[src/rtl/dff_pipe.sv]
// dff_pipe: WIDTH-bit, DEPTH-stage elastic register pipeline.
//
// Each stage holds a valid bit and a data word. A stage advances when it is
// empty or when the stage in front of it advances, so bubbles collapse and
// full throughput (one word per cycle) is sustained under out_ready=1.
//
// Optional feature macro: DFF_PIPE_PARITY_EN
//   defined   : an even-parity bit of d is captured at stage 0 and moves with
//               the data; perr flags a mismatch at the output stage.
//   undefined : no parity storage, perr tied to 0.
//
// Ports:
//   clk       rising-edge clock
//   rst_n     asynchronous active-low reset (clears all valid, data, count)
//   in_valid  upstream data valid
//   in_ready  pipeline can accept d this cycle
//   d         upstream data
//   out_valid last stage holds valid data
//   out_ready downstream accepts q this cycle
//   q         last-stage data
//   flush     synchronous clear of all stage valid bits and count
//   count     number of valid stages
//   perr      parity error on output (0 unless DFF_PIPE_PARITY_EN)
module dff_pipe #(
  parameter int unsigned WIDTH = 8,
  parameter int unsigned DEPTH = 3,
  parameter int unsigned CNTW  = $clog2(DEPTH + 1)
) (
  input  logic             clk,
  input  logic             rst_n,
  input  logic             in_valid,
  output logic             in_ready,
  input  logic [WIDTH-1:0] d,
  output logic             out_valid,
  input  logic             out_ready,
  output logic [WIDTH-1:0] q,
  input  logic             flush,
  output logic [CNTW-1:0]  count,
  output logic             perr
);

  logic [DEPTH-1:0] vld_q;
  logic [DEPTH-1:0] vld_d;
  logic [DEPTH-1:0] adv;
  logic [WIDTH-1:0] dat_q [DEPTH];
  logic [WIDTH-1:0] dat_d [DEPTH];
  logic [CNTW-1:0]  count_q;
  logic [CNTW-1:0]  count_d;
  logic             in_xfer;
  logic             out_xfer;

  // Ready chain, evaluated from the output stage back toward the input.
  always_comb begin
    adv = '0;
    adv[DEPTH-1] = ~vld_q[DEPTH-1] | out_ready;
    for (int unsigned k = 1; k < DEPTH; k++) begin
      adv[DEPTH-1-k] = ~vld_q[DEPTH-1-k] | adv[DEPTH-k];
    end
  end

  assign in_ready  = adv[0];
  assign in_xfer   = in_valid & adv[0];
  assign out_xfer  = vld_q[DEPTH-1] & out_ready;
  assign out_valid = vld_q[DEPTH-1];
  assign q         = dat_q[DEPTH-1];
  assign count     = count_q;

  // Data words only load behind a valid bit, so empty slots keep stale data.
  always_comb begin
    vld_d = vld_q;
    dat_d = dat_q;
    if (adv[0]) begin
      vld_d[0] = in_valid;
      if (in_valid) begin
        dat_d[0] = d;
      end
    end
    for (int unsigned k = 1; k < DEPTH; k++) begin
      if (adv[k]) begin
        vld_d[k] = vld_q[k-1];
        if (vld_q[k-1]) begin
          dat_d[k] = dat_q[k-1];
        end
      end
    end
    // The output word still leaves on a flush cycle; only valid bits clear.
    if (flush) begin
      vld_d = '0;
    end
  end

  always_comb begin
    count_d = count_q;
    if (flush) begin
      count_d = '0;
    end else begin
      count_d = count_q + CNTW'(in_xfer) - CNTW'(out_xfer);
    end
  end

  always_ff @(posedge clk or negedge rst_n) begin
    if (!rst_n) begin
      vld_q   <= '0;
      count_q <= '0;
      for (int unsigned k = 0; k < DEPTH; k++) begin
        dat_q[k] <= '0;
      end
    end else begin
      vld_q   <= vld_d;
      count_q <= count_d;
      for (int unsigned k = 0; k < DEPTH; k++) begin
        dat_q[k] <= dat_d[k];
      end
    end
  end

`ifdef DFF_PIPE_PARITY_EN
  logic [DEPTH-1:0] par_q;
  logic [DEPTH-1:0] par_d;

  // Parity follows exactly the same load/hold rules as the data words.
  always_comb begin
    par_d = par_q;
    if (adv[0] && in_valid) begin
      par_d[0] = ^d;
    end
    for (int unsigned k = 1; k < DEPTH; k++) begin
      if (adv[k] && vld_q[k-1]) begin
        par_d[k] = par_q[k-1];
      end
    end
  end

  always_ff @(posedge clk or negedge rst_n) begin
    if (!rst_n) begin
      par_q <= '0;
    end else begin
      par_q <= par_d;
    end
  end

  assign perr = vld_q[DEPTH-1] & ((^dat_q[DEPTH-1]) != par_q[DEPTH-1]);
`else
  assign perr = 1'b0;
`endif

endmodule

[config.mk]
export PLATFORM = ihp-sg13g2
export DESIGN_NAME = dff_pipe
export DESIGN_NICKNAME = d
export VERILOG_FILES = /design/src/rtl/dff_pipe.sv
export SDC_FILE = /design/constraint.sdc
export NUM_CORES = 1
export LEC_CHECK = 0
export BUFFER_PORTS_ARGS = -buffer_cell sg13g2_buf_2
export CORE_MARGIN = 18
export CORE_UTILIZATION = 53
export DETAILED_ROUTE_END_ITERATION = 12
export GPL_ROUTABILITY_DRIVEN = 0
export PLACE_DENSITY = 0.87
export SETUP_SLACK_MARGIN = 0.15
export SYNTH_ARGS = -nofsm -noshare
export SYNTH_HDL_FRONTEND = slang
export SYNTH_SLANG_ARGS = --single-unit
export TNS_END_PERCENT = 20
[constraint.sdc]
create_clock -name clk -period 1.2 [get_ports clk]
set_input_delay 0.06 -clock clk [delete_from_list [all_inputs] [get_ports clk]]
set_output_delay 0.06 -clock clk [all_outputs]
set_load 0.005 [all_outputs]
### Word-level counts from Yosys, hierarchy flattened

Index checks and enable logic that the tools add are counted.

* bits in registers: 29
* bits of input ports: 13
* output and inout bits: 13
* logic and storage cells: 28

* $add $sub $neg: 2
* muxes and demuxes: 5
* bitwise logic cells: 8
* reductions and logical operators: 6

Operator list (number)
* AND reduction 2 bit: 3
* nonzero test 2 bit: 3
* 2-to-1 mux 1 bit: 3
* 2-to-1 mux 3 bit: 1
* NOT 1 bit: 3
* bitwise OR 1 bit: 3
* adder 2 x 1 -> 2 bit: 1
* AND 1 bit: 2
* 2-to-1 mux 2 bit: 1
* subtractor 2 x 1 -> 2 bit: 1

### Longest topological paths before layout

Gate-level depths: netlist (run 1).

* depth in word-level cells: 8
* depth in mapped cells: 5

### Least setup slack after synthesis (run 1)

OpenSTA, ideal clock, no wires.

* kind: flip-flop to flip-flop
* from: register vld_q[2]
* to: register dat_q[19] (netlist name)
* arrival: 763 ps
* data required time: 1077 ps
* setup slack: 314 ps
* stages on the path, launching flop included: 5
* buffers on the path: 1
* period minus slack after synthesis: 886 ps
* cells stage by stage: dfrbpq_1 > nand3b_1 > o21ai_1 > buf_4 > mux2_2

* longest elaborated chain between the ends: 5

RTL lines
* start, declared: RTL line 42 `logic [DEPTH-1:0] vld_q;`
* start signal, assigned: RTL line 109 `vld_q <= vld_d;`
* NOT 1 bit: RTL line 55 `adv[DEPTH-1] = ~vld_q[DEPTH-1] | out_ready;`
* bitwise OR 1 bit: RTL line 55
* bitwise OR 1 bit (2 in a row): RTL line 57 `adv[DEPTH-1-k] = ~vld_q[DEPTH-1-k] | adv[DEPTH-k];`
* AND reduction 2 bit (no line)
* end signal, assigned by index: RTL line 112 `dat_q[k] <= dat_d[k];`
* end, declared: RTL line 45 `logic [WIDTH-1:0] dat_q [DEPTH];`

Every way passes these cells.
A chain may end at the register's enable or synchronous reset.

### Final worst setup path (run 1)

* from: register vld_q[2]
* to: register count_q[1], in the netlist count[1]

* longest elaborated chain between the ends: 8
* elaborated cells between the ends (all ways): 9
* those cells by class: add/sub: 2; mux: 1; bitwise: 6

RTL lines
* NOT 1 bit: RTL line 55
* bitwise OR 1 bit: RTL line 55
* bitwise OR 1 bit (2 in a row): RTL line 57
* AND 1 bit: RTL line 62 `assign in_xfer = in_valid & adv[0];`
* adder 2 x 1 -> 2 bit: RTL line 97 `count_d = count_q + CNTW'(in_xfer) - CNTW'(out_xfer);`
* subtractor 2 x 1 -> 2 bit (*): RTL line 97
* 2-to-1 mux 2 bit (*): RTL line 94 `if (flush) begin`
* net count_d[1]: RTL line 48 `logic [CNTW-1:0] count_d;`
* end signal, assigned: RTL line 110 `count_q <= count_d;`
* end, declared: RTL line 47 `logic [CNTW-1:0] count_q;`

Mark *: on every way through the listed nets, which the timed path passes. The rest lies on a longest branch.

==> impl_results.md, run 1 <==
* Result of the run: complete, no violations
* Worst-case setup margin in the final layout at 0.2194 ns
* Multi-input combinational cell area at 664.1 um2
* Worst slack, placed at 0.1906 ns
* Number of placed I/O pins at 26
* Post-route clock skew at 0.009356 ns
* Fraction of final layout cells sized beyond drive strength 1 at 33.06%
* Xor/xnor share of the synthesized area at 1.327%
* Wire length per cell after detailed routing at 26.97 um
* Cells after synthesis at 89
* Max Freq at 1020 MHz
* RSZ-0062 raised after global routing: yes
* Tap cell instance count at 0
* Top Metal Used: Metal4
* Height of the die at 100.3 um
* YS warnings at 1
* Final net count at 136
* Number of global-route vias before repair at 777
* Flip-flop cell with the highest count after synthesis: sg13g2_dfrbpq_1
* Number of buffers inserted during clock tree synthesis at 9
* Max-cap violations at 0
* Buffers from clock root to sink, at most at 2
* Diodes inserted at 0
* Data arrival, critical path at 1.09 ns
* Layout overhead on the synthesized area at 15.09%
* Number of input and output port buffers inserted at 24
* Per-instance average area after synthesis at 24.59 um2
* Portion of the clock cycle consumed by the worst path in the final layout at 81.72%
* Sequential cell area fraction in the yosys report at 64.93%
* Critical Path, Cell by Cell: nor2b_1 > a21oi_1 > a21oi_1 > mux2_1
* Final Routed Wirelength at 3.344 mm
* Post-CTS clock slew at the launch and capture registers of the worst setup and hold paths at 0.05 ns
* Area share of and/or/nand/nor cells after synthesis at 5.390%
* Setup_tns at 0 ns
* # setup viols final at 0
* Mux share of post-synthesis cell area at 21.14%
* Dominant combinational cell family by area after synthesis: multiplexers
* Nature of the critical path startpoint: flip-flop
* Min-delay worst type: in2reg
* Initial drt markers at 39
* Fraction of the mapped netlist area in compound gates at 2.488%
* Number of antenna violations at the first check in global routing at 0
* Minimum clock period at 0.9806 ns
* WHS at 0.03696 ns
* Yosys top cell area share at 64.93%
* DRC at 0
* Pins over their fanout limit at 0
* Total design power at 0.002203 W
* Most frequent cell on the critical path: sg13g2_a21oi_1
* Via count at 687
* Clock tree from TritonCTS: built
* Total routing usage reported by global routing at 5.156%
* Number of hold violations in the final report at 0
* Latest clock arrival within the worst-skew pair at 0.22 ns
* Slowest CP cell: sg13g2_dfrbpq_1
* Number of distinct library cells after synthesis at 19
* Area of the core region at 0.003861 mm2
* Syn Nets at 102
* DP Wirelength at 2.608 mm
* Pwr Density at 874.6 mW/mm2
* Global-route wire length before repair at 5.119 mm
* Starting Density at 56.67%
* Crit end category: flip-flop
* Wire length on Metal4 at 40 um
* Leak at 101.3 nW
* Number of fillers in the final layout at 179
* Bufs and invs on worst path at 0
* Horizontal extent of the die at 100.3 um
* Die Outline Area at 0.01005 mm2
* Worst Tran Pin Value at 0.2509 ns
* Worst-case vdd ir drop at 5312 uV
* Relative slew slack at 89.99%
* Clock root cell: sg13g2_buf_2
* Cell family with most CP delay: compound AO/OA/AOI/OAI gates
* Sequential Area at 0.001421 mm2
* Number of placed instances, taps included at 109
* Largest stage delay on the critical path at 0.23 ns
* Worst EP required at 1.31 ns
* Final-report max-slew violation count at 0
* WS Path Type: reg2reg
* Post-DR vias/cell at 5.540
* Routed wire length on Metal3 at 1.421 mm
* Final cell count without fillers at 124
* Number of H-tree levels at 3
* Routed Antenna Nets at 0
* Count leader, synth: sg13g2_dfrbpq_1
* Num rows at 16
* Biggest area contributors in the synthesized netlist: sg13g2_dfrbpq_1, sg13g2_mux2_1, sg13g2_mux2_2, sg13g2_buf_1, sg13g2_a21oi_1
* Cell Area, Synth at 0.002188 mm2
* Register bit count reported by yosys at 29
* Top cells by instance count after synthesis: sg13g2_dfrbpq_1, sg13g2_mux2_1, sg13g2_buf_1, sg13g2_a21oi_1, sg13g2_mux2_2
* Leading area contributor after synthesis: sg13g2_dfrbpq_1
* Number of clock sinks at 29
* Detailed Routing Iterations Pass 1 at 4
* Max Fanout on Critical Path at 5
* Maximum number of pins on one net before global-route repair at 9
* Routed Metal2 length at 1.882 mm
* Global-route congestion overflow total at 0
==> area by class of cell <==
cell class	count	share of cell area [%]
sequential	29	56.41
multi-input combinational	46	26.37
timing repair buffer	33	12.39
clock buffer	9	3.242
clock inverter	3	0.6484
inverter	3	0.6484
tie	1	0.2882
==> per-stage QoR <==
stage / cell area [um2] / utilization [%]
after floorplan: 2188 / -
after global placement: 2370 / 61.37
after detailed placement: 2370 / 61.37
after CTS: 2484 / 64.33
after global routing: 2518 / 65.23
final: 2518 / 65.23
==> path summary, 6_finish.rpt <==
check                           cells after the start                  start               endpoint  slack (ns)
worst max register to register                      4   vld_q[2]$_DFFE_PN0P_     count[1]$_DFF_PN0_        0.22
worst min-delay path                                2                   d[6]  dat_q[22]$_DFFE_PN0P_        0.04
worst min register to register                      1  dat_q[16]$_DFFE_PN0P_   dat_q[8]$_DFFE_PN0P_        0.32
worst max-delay path                                4   vld_q[2]$_DFFE_PN0P_     count[1]$_DFF_PN0_        0.22
min in group asynchronous                           1                  rst_n   vld_q[0]$_DFFE_PN0P_        0.06
max in group asynchronous                           2                  rst_n       q[0]$_DFFE_PN0P_        0.85
==> sequential cells by signal, summed over array words and instances, names as in the netlist <==
register,flops
vld_q,3
dat_q,16
count,2
q,8
==> worst reg2reg max path, stage by stage (launching register included) <==
cell and delay (ns):
sg13g2_dfrbpq_1 0.23, sg13g2_nor2b_1 0.14, sg13g2_a21oi_1 0.19, sg13g2_a21oi_1 0.14
sg13g2_mux2_1 0.18
==> repair_timing <==
action / CTS / global route
endpoints found under the hold margin: 4 / 2
setup buffers: 0 / 0
setup endpoints to repair: 0 / 7
resized for setup: 0 / 1
hold buffers: 1 / 2
==> cells in the final DEF, fill, tap and decap left out, types with 3 or more instances in the layout <==
cell / netlist / layout
sg13g2_mux2_1: 20 / 20
sg13g2_dfrbpq_1: 29 / 29
sg13g2_dlygate4sd3_1: 0 / 3
sg13g2_buf_2: 0 / 34
sg13g2_mux2_2: 5 / 5
sg13g2_inv_1: 3 / 6
sg13g2_a21oi_1: 5 / 5
sg13g2_buf_1: 9 / 5
==> metal layers <==
metal,vias up,GRT usage (%)
Metal1,385,-
Metal2,292,13.64
Metal3,10,7.611
Metal4,0,0.1493
Metal5,-,0
==> kinds of logic after synthesis <==
group,Yosys count
flip-flops,29
multiplexers,25
AND/OR/NAND/NOR,13
buffers and inverters,13
AO/OA/AOI/OAI,6
XOR/XNOR,2
other,1
==> report_power, final <==
group          switching [W]  internal (W)
clock               0.000213      0.000154
sequential         0.0000621       0.00152
combinational      0.0000825      0.000169
total               0.000357       0.00185
Power figures use the tool's default switching activity.
==> run 2: changes to the inputs <==
==> constraint.sdc (replaced) <==
create_clock -name clk -period 0.95 [get_ports clk]
set_input_delay 0.0475 -clock clk [delete_from_list [all_inputs] [get_ports clk]]
set_output_delay 0.0475 -clock clk [all_outputs]
set_load 0.005 [all_outputs]
==> run 2 against run 1 <==
  * Non-clock buffer count increased by 3
  * Clock skew increased by 0.0074 ns
  * Power increased by 29%
  * Register-to-register slack got worse by 0.14 ns
  * Sequential power increased by 27%
  * Flip-flop and latch count unchanged
  * Cell count increased by 4.8%
  * Final area increased by 2.3%
  * Global-route usage increased by 0.17 points
  * Combinational power increased by 29%
  * Routed wire length increased by 0.45%
  * Via count increased by 8.0%
==> impl_results.md, run 2 (same netlist as run 1, synthesis figures left out) <==
* Relative slew slack at 91.29% (+1.3 points)
* Minimum clock period at 0.8746 ns (-0.1060 ns)
* Max-cap violations at 0 (unchanged)
* Leading cell type in the layout, fill and taps excluded: sg13g2_buf_2
* Horizontal extent of the die at 100.3 um (unchanged)
* Number of input and output port buffers inserted at 24 (unchanged)
* Critical Path, Cell by Cell: nand3b_1 > o21ai_1 > buf_4 > mux2_2
* Commonest non-fill, non-tap cells in the layout: sg13g2_buf_2, sg13g2_dfrbpq_1, sg13g2_mux2_1, sg13g2_buf_1, sg13g2_inv_1
* Height of the die at 100.3 um (unchanged)
* Detailed Routing Iterations Pass 1 at 4 (unchanged)
* Buffers from clock root to sink, at most at 2 (unchanged)
* Post-DR vias/cell at 5.708 (+3.0%)
* Most flop-heavy register: dat_q
* Number of placed I/O pins at 26 (unchanged)
* Routed wire length on Metal3 at 1.534 mm (+8.0%)
* Cell depth of the worst flop-to-flop path at 4 (unchanged)
* Tap cell instance count at 0 (unchanged)
* Final-report max-slew violation count at 0 (unchanged)
* R2R Setup Slk at 0.08 ns (-0.14 ns)
* Clock tree from TritonCTS: built
* Layout overhead on the synthesized area at 17.74%
* Starting Density at 56.67% (unchanged)
* Setup_tns at 0 ns (unchanged)
* RSZ-0062 raised after global routing: yes
* # setup viols final at 0 (unchanged)
* Slowest CP cell: sg13g2_dfrbpq_2
* Num rows at 16 (unchanged)
* Hold endpoint: dat_q[16]$_DFFE_PN0P_
* Worst EP required at 1.05 ns (-0.26 ns)
* Number of antenna violations at the first check in global routing at 0 (unchanged)
* Area post-placement at 0.002382 mm2 (+0.54%)
* Portion of the clock cycle consumed by the worst path in the final layout at 92.07% (+10 points)
* Final net count at 139 (+2.2%)
* Global-route congestion overflow total at 0 (unchanged)
* Maximum number of pins on one net before global-route repair at 9 (unchanged)
* WS Path Type: reg2reg
* Design area at 0.002576 mm2 (+2.3%)
* Result of the run: complete, no violations
* Number of hold violations in the final report at 0 (unchanged)
* Number of H-tree levels at 3 (unchanged)
* Bufs and invs on worst path at 1 (+1)
* Max Freq at 1143 MHz (+12%)
* Number of buffers inserted during clock tree synthesis at 9 (unchanged)
* DP Wirelength at 2.601 mm (-0.28%)
* Via count at 742 (+8.0%)
* Diodes inserted at 0 (unchanged)
* Routed Metal2 length at 1.757 mm (-6.6%)
* Worst-case vdd ir drop at 5711 uV (+7.5%)
* Number of global-route vias before repair at 823 (+5.9%)
* Post-CTS clock slew at the launch and capture registers of the worst setup and hold paths at 0.06 ns (about the same)
* Wire length per cell after detailed routing at 25.84 um (-4.2%)
* Max reg flops at 16 (unchanged)
* DRC at 0 (unchanged)
* Final Routed Wirelength at 3.359 mm (+0.45%)
* Routed Antenna Nets at 0 (unchanged)
* Total routing usage reported by global routing at 5.328% (+0.17 points)
* Clock root cell: sg13g2_buf_2
* Worst reg2reg startpoint: vld_q[2]$_DFFE_PN0P_
* Post-route clock skew at 0.01672 ns (+0.007362 ns)
* Global-route wire length before repair at 5.400 mm (+5.5%)
* Latest clock arrival within the worst-skew pair at 0.22 ns (about the same)
* Number of clock sinks at 29 (unchanged)
* Leak at 98.82 nW (-2.5%)
* Min-delay worst type: in2reg
* Largest stage delay on the critical path at 0.21 ns (-0.02 ns)
* Area of the core region at 0.003861 mm2 (unchanged)
* Data arrival, critical path at 0.98 ns (-0.11 ns)
* Die Outline Area at 0.01005 mm2 (unchanged)
* Initial drt markers at 36 (-7.7%)
* Crit end category: flip-flop
* Worst Tran Pin Value at 0.2184 ns (-0.03245 ns)
* Startpoint of the most critical hold path: d[0]
* Pwr Density at 1105 mW/mm2 (+26%)
* Nature of the critical path startpoint: flip-flop
* Wire length on Metal4 at 67 um (+68%)
* Reg-to-Reg End: dat_q[22]$_DFFE_PN0P_
* Count of cells along the worst hold path at 2 (unchanged)
* Max Fanout on Critical Path at 6 (+1)
* Cell family with most CP delay: flip-flops
* Fraction of final layout cells sized beyond drive strength 1 at 33.85% (+0.78 points)
* Pins over their fanout limit at 0 (unchanged)
run 2: cell count changes in the layout (fill, tap and decap cells not counted), sizes merged:
cell	change
buf	+6
run 2: per-stage QoR:
| stage | instances | setup WS, ns | power (W) | hold WS (ns) | util, % |
|---|---|---|---|---|---|
| after floorplan | 89 | 0.08454 | 0.002210 | 0.1002 | - |
| after global routing | 130 | 0.03856 | 0.002958 | 0.00003351 | 66.73 |
| after global placement | 110 | 0.1133 | 0.002325 | 0.2040 | 61.70 |
| final | 130 | 0.07538 | 0.002848 | 0.01532 | 66.73 |
| after detailed placement | 110 | 0.08351 | 0.002346 | 0.2129 | 61.70 |
| after CTS | 128 | 0.08200 | 0.002864 | 0.008687 | 65.60 |
run 2: what timing repair did:
| action | 4_1_cts | 5_1_grt |
|---|---|---|
| setup buffers | 2 | 0 |
| pin swaps | 2 | 0 |
| endpoints found under the setup margin | 19 | 27 |
| endpoints found under the hold margin | 4 | 2 |
| gates cloned | 0 | 0 |
| gates resized for setup | 0 | 2 |
| hold buffers | 1 | 2 |
run 2: worst max-delay path by stage:
stage          depth (start not counted)                     to                  from
2_1_floorplan                          4  dat_q[19]$_DFFE_PN0P_  vld_q[2]$_DFFE_PN0P_
3_3_place_gp                           4  dat_q[21]$_DFFE_PN0P_  vld_q[1]$_DFFE_PN0P_
3_5_place_dp                           4  dat_q[20]$_DFFE_PN0P_  vld_q[1]$_DFFE_PN0P_
4_1_cts                                4  dat_q[22]$_DFFE_PN0P_  vld_q[2]$_DFFE_PN0P_
5_1_grt                                4  dat_q[16]$_DFFE_PN0P_  vld_q[2]$_DFFE_PN0P_
6_report                               4  dat_q[22]$_DFFE_PN0P_  vld_q[2]$_DFFE_PN0P_
run 2: where the power goes:
part	internal (W)	switching, W
logic	0.000217	0.000108
clock network	0.000231	0.000293
registers	0.00192	0.0000776
total	0.00237	0.000479
run 2: layout make-up:
class                   instances  area, um2
clock buffers                  12      103.4
clock inverters                 3      16.33
fillers                       177       1285
inverters                       3      16.33
multi-input cells              46      669.5
flip-flops and latches         29       1424
tie cells                       1      7.258
repair buffers                 36      339.3
run 2: routing by layer:
metal	up-vias	share of wire, %	track usage (%)
Metal2	336	52	12.99
Metal3	10	46	8.515
Metal4	0	2.0	0.3982
Metal5	-	0	0
Metal1	396	-	-
run 2: worst register-to-register path, stage delays in order (launching register included):
cell and delay [ns]:
sg13g2_dfrbpq_2 0.21, sg13g2_nand3b_1 0.11, sg13g2_o21ai_1 0.11, sg13g2_buf_4 0.14, sg13g2_mux2_2 0.18
